<file path="src/rtl/uart_packet_sched_if.sv">
// ==========================================================================
// uart_packet_sched_if : sample handshake and UART transmitter port bundle
// Revision: 1.0
// ==========================================================================
`default_nettype none

interface uart_packet_sched_if #(
  parameter int NUM_WORDS = 6,
  parameter int WORD_BITS = 16
) ();
  logic                           sample_valid;
  logic [NUM_WORDS*WORD_BITS-1:0] sample_in;
  logic                           sample_ready;
  logic                           tx_ready_in;
  logic                           tx_en;
  logic [7:0]                     tx_data;
  logic                           busy;
  logic [7:0]                     drop_cnt;

  modport slave (
    input  sample_valid, sample_in, tx_ready_in,
    output sample_ready, tx_en, tx_data, busy, drop_cnt
  );

  modport master (
    output sample_valid, sample_in, tx_ready_in,
    input  sample_ready, tx_en, tx_data, busy, drop_cnt
  );
endinterface

`default_nettype wire

</file>
<file path="src/rtl/uart_packet_sched.sv">
// ==========================================================================
// uart_packet_sched : emits SYNC, sample bytes (word 0 first, MSB first), sum
// Revision: 1.0
// ==========================================================================
`default_nettype none

module uart_packet_sched #(
  parameter int         NUM_WORDS = 6,
  parameter int         WORD_BITS = 16,
  parameter logic [7:0] SYNC_BYTE = 8'hA5
) (
  input logic                clk_in,
  input logic                n_rst,
  uart_packet_sched_if.slave bus
);

  localparam int                 c_BPW   = WORD_BITS / 8;
  localparam int                 c_N     = NUM_WORDS * c_BPW;
  localparam int                 c_IDX_W = $clog2(c_N + 2);
  localparam logic [c_IDX_W-1:0] c_LAST  = c_IDX_W'(c_N + 1);

  typedef enum logic [1:0] {
    IDLE      = 2'd0,
    ISSUE     = 2'd1,
    WAIT_ACK  = 2'd2,
    WAIT_DONE = 2'd3
  } state_t;

  state_t                         r_state, w_state_nxt;
  logic [NUM_WORDS*WORD_BITS-1:0] r_sample;
  logic [c_IDX_W-1:0]             r_idx, w_idx_nxt;
  logic [7:0]                     r_csum, w_csum_nxt;
  logic [7:0]                     r_tx_data, w_tx_data_nxt;
  logic                           r_tx_en, w_tx_en_nxt;
  logic                           r_sample_ready, r_busy, w_load;
  logic [7:0]                     r_drop_cnt;
  logic [7:0]                     w_cur_byte;
  logic [7:0]                     w_data_bytes [c_N];

  // Data byte j comes from word j/BPW, most significant byte first
  generate
    for (genvar j = 0; j < c_N; j++) begin : g_byte_map
      assign w_data_bytes[j] =
        r_sample[(j / c_BPW) * WORD_BITS + (c_BPW - 1 - (j % c_BPW)) * 8 +: 8];
    end
  endgenerate

  always_comb begin
    w_cur_byte = SYNC_BYTE;
    for (int j = 0; j < c_N; j++) begin
      if (r_idx == c_IDX_W'(j + 1)) w_cur_byte = w_data_bytes[j];
    end
    if (r_idx == c_LAST) w_cur_byte = r_csum;
  end

  always_comb begin
    w_state_nxt   = r_state;
    w_idx_nxt     = r_idx;
    w_csum_nxt    = r_csum;
    w_tx_en_nxt   = 1'b0;
    w_tx_data_nxt = r_tx_data;
    w_load        = 1'b0;
    case (r_state)
      IDLE: begin
        if (bus.sample_valid && r_sample_ready) begin
          w_load      = 1'b1;
          w_idx_nxt   = '0;
          w_csum_nxt  = 8'h00;
          w_state_nxt = ISSUE;
        end
      end
      ISSUE: begin
        if (bus.tx_ready_in) begin
          w_tx_en_nxt   = 1'b1;
          w_tx_data_nxt = w_cur_byte;
          if (r_idx != '0 && r_idx != c_LAST) w_csum_nxt = r_csum + w_cur_byte;
          w_state_nxt   = WAIT_ACK;
        end
      end
      // A transmitter that keeps ready high after capture is simply waited out
      WAIT_ACK: begin
        if (!bus.tx_ready_in) w_state_nxt = WAIT_DONE;
      end
      WAIT_DONE: begin
        if (bus.tx_ready_in) begin
          if (r_idx == c_LAST) begin
            w_state_nxt = IDLE;
          end else begin
            w_idx_nxt   = r_idx + 1'b1;
            w_state_nxt = ISSUE;
          end
        end
      end
      default: w_state_nxt = IDLE;
    endcase
  end

  always_ff @(posedge clk_in or negedge n_rst) begin
    if (!n_rst) begin
      r_state        <= IDLE;
      r_sample       <= '0;
      r_idx          <= '0;
      r_csum         <= 8'h00;
      r_tx_en        <= 1'b0;
      r_tx_data      <= 8'h00;
      r_sample_ready <= 1'b0;
      r_busy         <= 1'b0;
      r_drop_cnt     <= 8'h00;
    end else begin
      r_state        <= w_state_nxt;
      r_idx          <= w_idx_nxt;
      r_csum         <= w_csum_nxt;
      r_tx_en        <= w_tx_en_nxt;
      r_tx_data      <= w_tx_data_nxt;
      r_sample_ready <= (w_state_nxt == IDLE);
      r_busy         <= (w_state_nxt != IDLE);
      if (w_load) r_sample <= bus.sample_in;
      if (bus.sample_valid && !r_sample_ready && r_drop_cnt != 8'hFF)
        r_drop_cnt <= r_drop_cnt + 8'd1;
    end
  end

  assign bus.sample_ready = r_sample_ready;
  assign bus.tx_en        = r_tx_en;
  assign bus.tx_data      = r_tx_data;
  assign bus.busy         = r_busy;
  assign bus.drop_cnt     = r_drop_cnt;

endmodule

`default_nettype wire

</file>
<file path="src/flat_wrapper.sv">
// flat-port wrapper written by rule: the top's interface ports become plain ports
module uart_packet_sched_flat 
#(
  parameter int         NUM_WORDS = 6,
  parameter int         WORD_BITS = 16,
  parameter logic [7:0] SYNC_BYTE = 8'hA5
)
  (clk_in, n_rst, bus_sample_valid, bus_sample_in, bus_tx_ready_in, bus_sample_ready, bus_tx_en, bus_tx_data, bus_busy, bus_drop_cnt);
  uart_packet_sched_if #(.NUM_WORDS(NUM_WORDS), .WORD_BITS(WORD_BITS)) bus_i ();
  input logic clk_in;
  input logic n_rst;
  input wire logic [$bits(bus_i.sample_valid)-1:0] bus_sample_valid;
  input wire logic [$bits(bus_i.sample_in)-1:0] bus_sample_in;
  input wire logic [$bits(bus_i.tx_ready_in)-1:0] bus_tx_ready_in;
  output wire logic [$bits(bus_i.sample_ready)-1:0] bus_sample_ready;
  output wire logic [$bits(bus_i.tx_en)-1:0] bus_tx_en;
  output wire logic [$bits(bus_i.tx_data)-1:0] bus_tx_data;
  output wire logic [$bits(bus_i.busy)-1:0] bus_busy;
  output wire logic [$bits(bus_i.drop_cnt)-1:0] bus_drop_cnt;
  assign bus_i.sample_valid = bus_sample_valid;
  assign bus_i.sample_in = bus_sample_in;
  assign bus_i.tx_ready_in = bus_tx_ready_in;
  assign bus_sample_ready = bus_i.sample_ready;
  assign bus_tx_en = bus_i.tx_en;
  assign bus_tx_data = bus_i.tx_data;
  assign bus_busy = bus_i.busy;
  assign bus_drop_cnt = bus_i.drop_cnt;
  uart_packet_sched #(.NUM_WORDS(NUM_WORDS), .WORD_BITS(WORD_BITS), .SYNC_BYTE(SYNC_BYTE)) u_core (.clk_in(clk_in), .n_rst(n_rst), .bus(bus_i));
endmodule
</file>
<file path="config.mk">
export PLATFORM = ihp-sg13g2
export DESIGN_NAME = uart_packet_sched_flat
export DESIGN_NICKNAME = d
export VERILOG_FILES = /design/src/rtl/uart_packet_sched_if.sv /design/src/rtl/uart_packet_sched.sv /design/src/flat_wrapper.sv
export SDC_FILE = /design/constraint.sdc
export NUM_CORES = 1
export LEC_CHECK = 0
export BUFFER_PORTS_ARGS = -buffer_cell sg13g2_buf_4
export CAP_MARGIN = 5
export CORE_ASPECT_RATIO = 1.4
export CORE_MARGIN = 20
export CORE_UTILIZATION = 55
export DETAILED_ROUTE_END_ITERATION = 10
export HOLD_SLACK_MARGIN = 0.03
export PLACE_DENSITY = 0.89
export SYNTH_ARGS = -nofsm -noshare
export SYNTH_HDL_FRONTEND = slang
export SYNTH_SLANG_ARGS = --single-unit
</file>
<file path="constraint.sdc">
create_clock -name clk_in -period 4.3 [get_ports clk_in]
set_input_delay 0.215 -clock clk_in [delete_from_list [all_inputs] [get_ports clk_in]]
set_output_delay 0.215 -clock clk_in [all_outputs]
set_load 0.01 [all_outputs]
</file>
==> results.sh <==
export IMPL_status="finished with violations"
export IMPL_violations="fanout limit"
export IMPL_grt_usage=0.111
export IMPL_tapCellCount=0
export IMPL_relSlewSlack=0.802
export IMPL_avgRoutedWirePerCell_um=35.4
export IMPL_hold_viol=0
export IMPL_antenna_found_initial=0
export IMPL_post_dp_cell_area_mm2=0.0136
export IMPL_tritoncts="built"
export IMPL_cts_root_buffer="buf_8"
export IMPL_clock_latency_ns=0.38
export IMPL_drt_wl_total_um=29700
export IMPL_reg2reg_depth=15
export IMPL_ctsLongestPathBuffers=3
export IMPL_cts_setup_buffers=0
export IMPL_min_to="u_core.r_sample[51]"
export IMPL_cellPowerDensity_mw_per_mm2=373
export IMPL_layout_drive_gt1_share=0.210
export IMPL_startpoint_type="flip-flop"
export IMPL_synth_seq_cells=129
export IMPL_start_util=0.562
export IMPL_critPathKind="flip-flop to flip-flop"
export IMPL_overflow=0
export IMPL_multiInputGateArea_mm2=0.00501
export IMPL_dominantRegCellSynth="dfrbpq_1"
export IMPL_place_gp_congestion=0.568
export IMPL_die_w_um=164
export IMPL_route_metal4_wl_um=3350
export IMPL_portBuffers=118
export IMPL_wl_metal2_um=15500
export IMPL_dr_total_vias=5847
export IMPL_post_synth_top_count_cell="dfrbpq_1"
export IMPL_cts_hold_buffers=41
export IMPL_wl_metal3_um=10800
export IMPL_drv_fanout=1
export IMPL_required_ns=4.55
export IMPL_core_area_mm2=0.0211
export IMPL_yosysTopAreaCellShare=0.533
export IMPL_grt_max_degree=17
export IMPL_hp_class="input pin to flip-flop"
export IMPL_pin_count=119
export IMPL_cts_resized=0
export IMPL_whs_path_depth=2
export IMPL_fin_crit_sh=0.616
export IMPL_r2r_end="u_core.r_csum[6]"
export IMPL_final_min_clock_period_ns=2.65
export IMPL_synth_cell_type_count=35
export IMPL_tightestPinTransition_ns=0.496
export IMPL_die_y_um=214
export IMPL_areaGrowthSynthToFinish_pct=35.9
export IMPL_crit_fanout=7
export IMPL_power_leakage_uw=0.489
export IMPL_grt_pass1_vias=5674
export IMPL_yosysTopAreaCell="dfrbpq_1"
export IMPL_syn_avg_cell_area_um2=20.0
export IMPL_synthTopCellsByCount="129 x dfrbpq_1, 115 x mux2_1, 39 x nand2_1"
export IMPL_final_cell_area_mm2=0.0161
export IMPL_whs_ns=0.0447
export IMPL_critical_path_arrival_ns=2.89
export IMPL_rsz0062_at_grt="false"
export IMPL_seq_area_mm2=0.00632
export IMPL_synth_warnings=1
export IMPL_fp_row_count=45
export IMPL_final_setup_skew_ns=0.0143
export IMPL_clkTransAtPathRegs_ns=0.02
export IMPL_cts_buffers=49
export IMPL_hold_start="bus_sample_in[51]"
export IMPL_end_kind="flip-flop"
export IMPL_die_area_mm2=0.0350
export IMPL_ys_seq_area_frac=0.533
export IMPL_r2r_start="u_core.r_idx[0]"
export IMPL_nets=940
export IMPL_peakVddDrop_mv=6.12
export IMPL_grt_pass1_wl_um=42900
export IMPL_fillers=713
export IMPL_drv_slew=0
export IMPL_ant_nets=0
export IMPL_syn_inst=591
export IMPL_cts_sinks=129
export IMPL_h_tree_depth=5
export IMPL_n_antenna_cell=0
export IMPL_viasPerCell=6.97
export IMPL_r2r_slack_ns=1.65
export IMPL_drt_iter0_drc=522
export IMPL_yosys_top_cells_area="dfrbpq_1 53%, mux2_1 18%, nand2_1 2.4%, nand3_1 2.4%, o21ai_1 2.3%"
export IMPL_tns_ns=0
export IMPL_cap_violations=0
export IMPL_drc=0
export IMPL_syn_num_nets=691
export IMPL_setup_viol=0
export IMPL_dr_pass1_iters=5
export IMPL_hpwlAfterDp_um=19500
export IMPL_syn_cell_area_mm2=0.0118
export IMPL_fmax_mhz=378
sequential cells by signal, indices dropped and copies added (netlist names):
name                     flops
u_core.bus.sample_ready      1
u_core.bus.drop_cnt          8
u_core.bus.tx_en             1
u_core.r_csum                8
u_core.r_idx                 4
u_core.bus.tx_data           8
u_core.bus.busy              1
u_core.r_state               2
u_core.r_sample             96
stage by stage:
step,instances,utilization,total power [uW],setup WS [ns]
final,839,0.764,6010,1.65
after global routing,839,0.764,6240,1.45
after CTS,818,0.748,5900,1.72
after detailed placement,727,0.644,4290,1.74
after global placement,727,0.644,4200,1.90
after floorplan,591,-,3810,2.38
power breakdown:
| group | internal (uW) | switching [uW] | total (uW) |
|---|---|---|---|
| clock | 1100 | 474 | 1580 |
| combinational | 890 | 863 | 1750 |
| sequential | 2400 | 275 | 2680 |
critical path, stage by stage (launching register included):
cell and delay (ns):
dfrbpq_1 0.23, buf_1 0.13, buf_1 0.17, buf_1 0.22
inv_1 0.17, nand3_1 0.07, nand3_1 0.08, a221oi_1 0.45
o21ai_1 0.17, nor2_1 0.09, a221oi_1 0.12, nand3_1 0.08
nand3_1 0.14, xor2_1 0.15, and4_1 0.19, a21o_1 0.07
cell families (layout without fill, tap and decap cells):
logic type             count (synthesis)  in the layout  synth area share
AO/OA/AOI/OAI                         92             92            0.0814
XOR/XNOR                              15             15            0.0184
buffers and inverters                 60            308            0.0435
flip-flops                           129            129             0.533
multiplexers                         120            120             0.192
AND/OR/NAND/NOR                      175            175             0.131
final cells by class:
cell class,instances,share of cell area
multi-input combinational,402,0.311
timing repair buffer,237,0.195
inverter,21,0.00721
sequential,129,0.393
clock buffer,49,0.0934
clock inverter,1,0.000338
cell usage in the layout (no fill, tap or decap), drive strengths merged:
master | synthesis | final
buf | 39 | 224
dfrbpq | 129 | 129
mux2 | 115 | 115
dlygate4sd3 | 0 | 62
nand2 | 40 | 40
nand3 | 31 | 31
o21ai | 30 | 30
nor2 | 25 | 25
a21oi | 25 | 25
inv | 21 | 22
and2 | 22 | 22
nor2b | 19 | 19
a22oi | 17 | 17
nand2b | 13 | 13
a21o | 11 | 11
xnor2 | 10 | 10
a221oi | 9 | 9
nor3 | 7 | 7
nand3b | 6 | 6
mux4 | 5 | 5
xor2 | 5 | 5
and4 | 3 | 3
nand4 | 3 | 3
and3 | 2 | 2
or4 | 2 | 2
or3 | 1 | 1
or2 | 1 | 1
layer usage:
layer / share of wire / global-route usage / vias up
Metal5: 0.0014 / 0 / -
Metal4: 0.11 / 0.0138 / 14
Metal3: 0.36 / 0.143 / 400
Metal2: 0.52 / 0.306 / 2744
Metal1: - / - / 2689
worst max-delay path by stage:
stage	start	endpoint	slack, ns	depth (start not counted)
2_1_floorplan	u_core.r_idx[2]	u_core.r_csum[6]	2.38	15
3_3_place_gp	u_core.r_idx[1]	u_core.r_csum[6]	1.90	14
3_5_place_dp	u_core.r_idx[0]	u_core.r_csum[6]	1.74	15
4_1_cts	u_core.r_idx[1]	u_core.r_csum[6]	1.72	14
5_1_grt	u_core.r_idx[0]	u_core.r_csum[6]	1.45	15
6_report	u_core.r_idx[0]	u_core.r_csum[6]	1.65	15
Note: power is estimated with default switching activity, not from simulation.
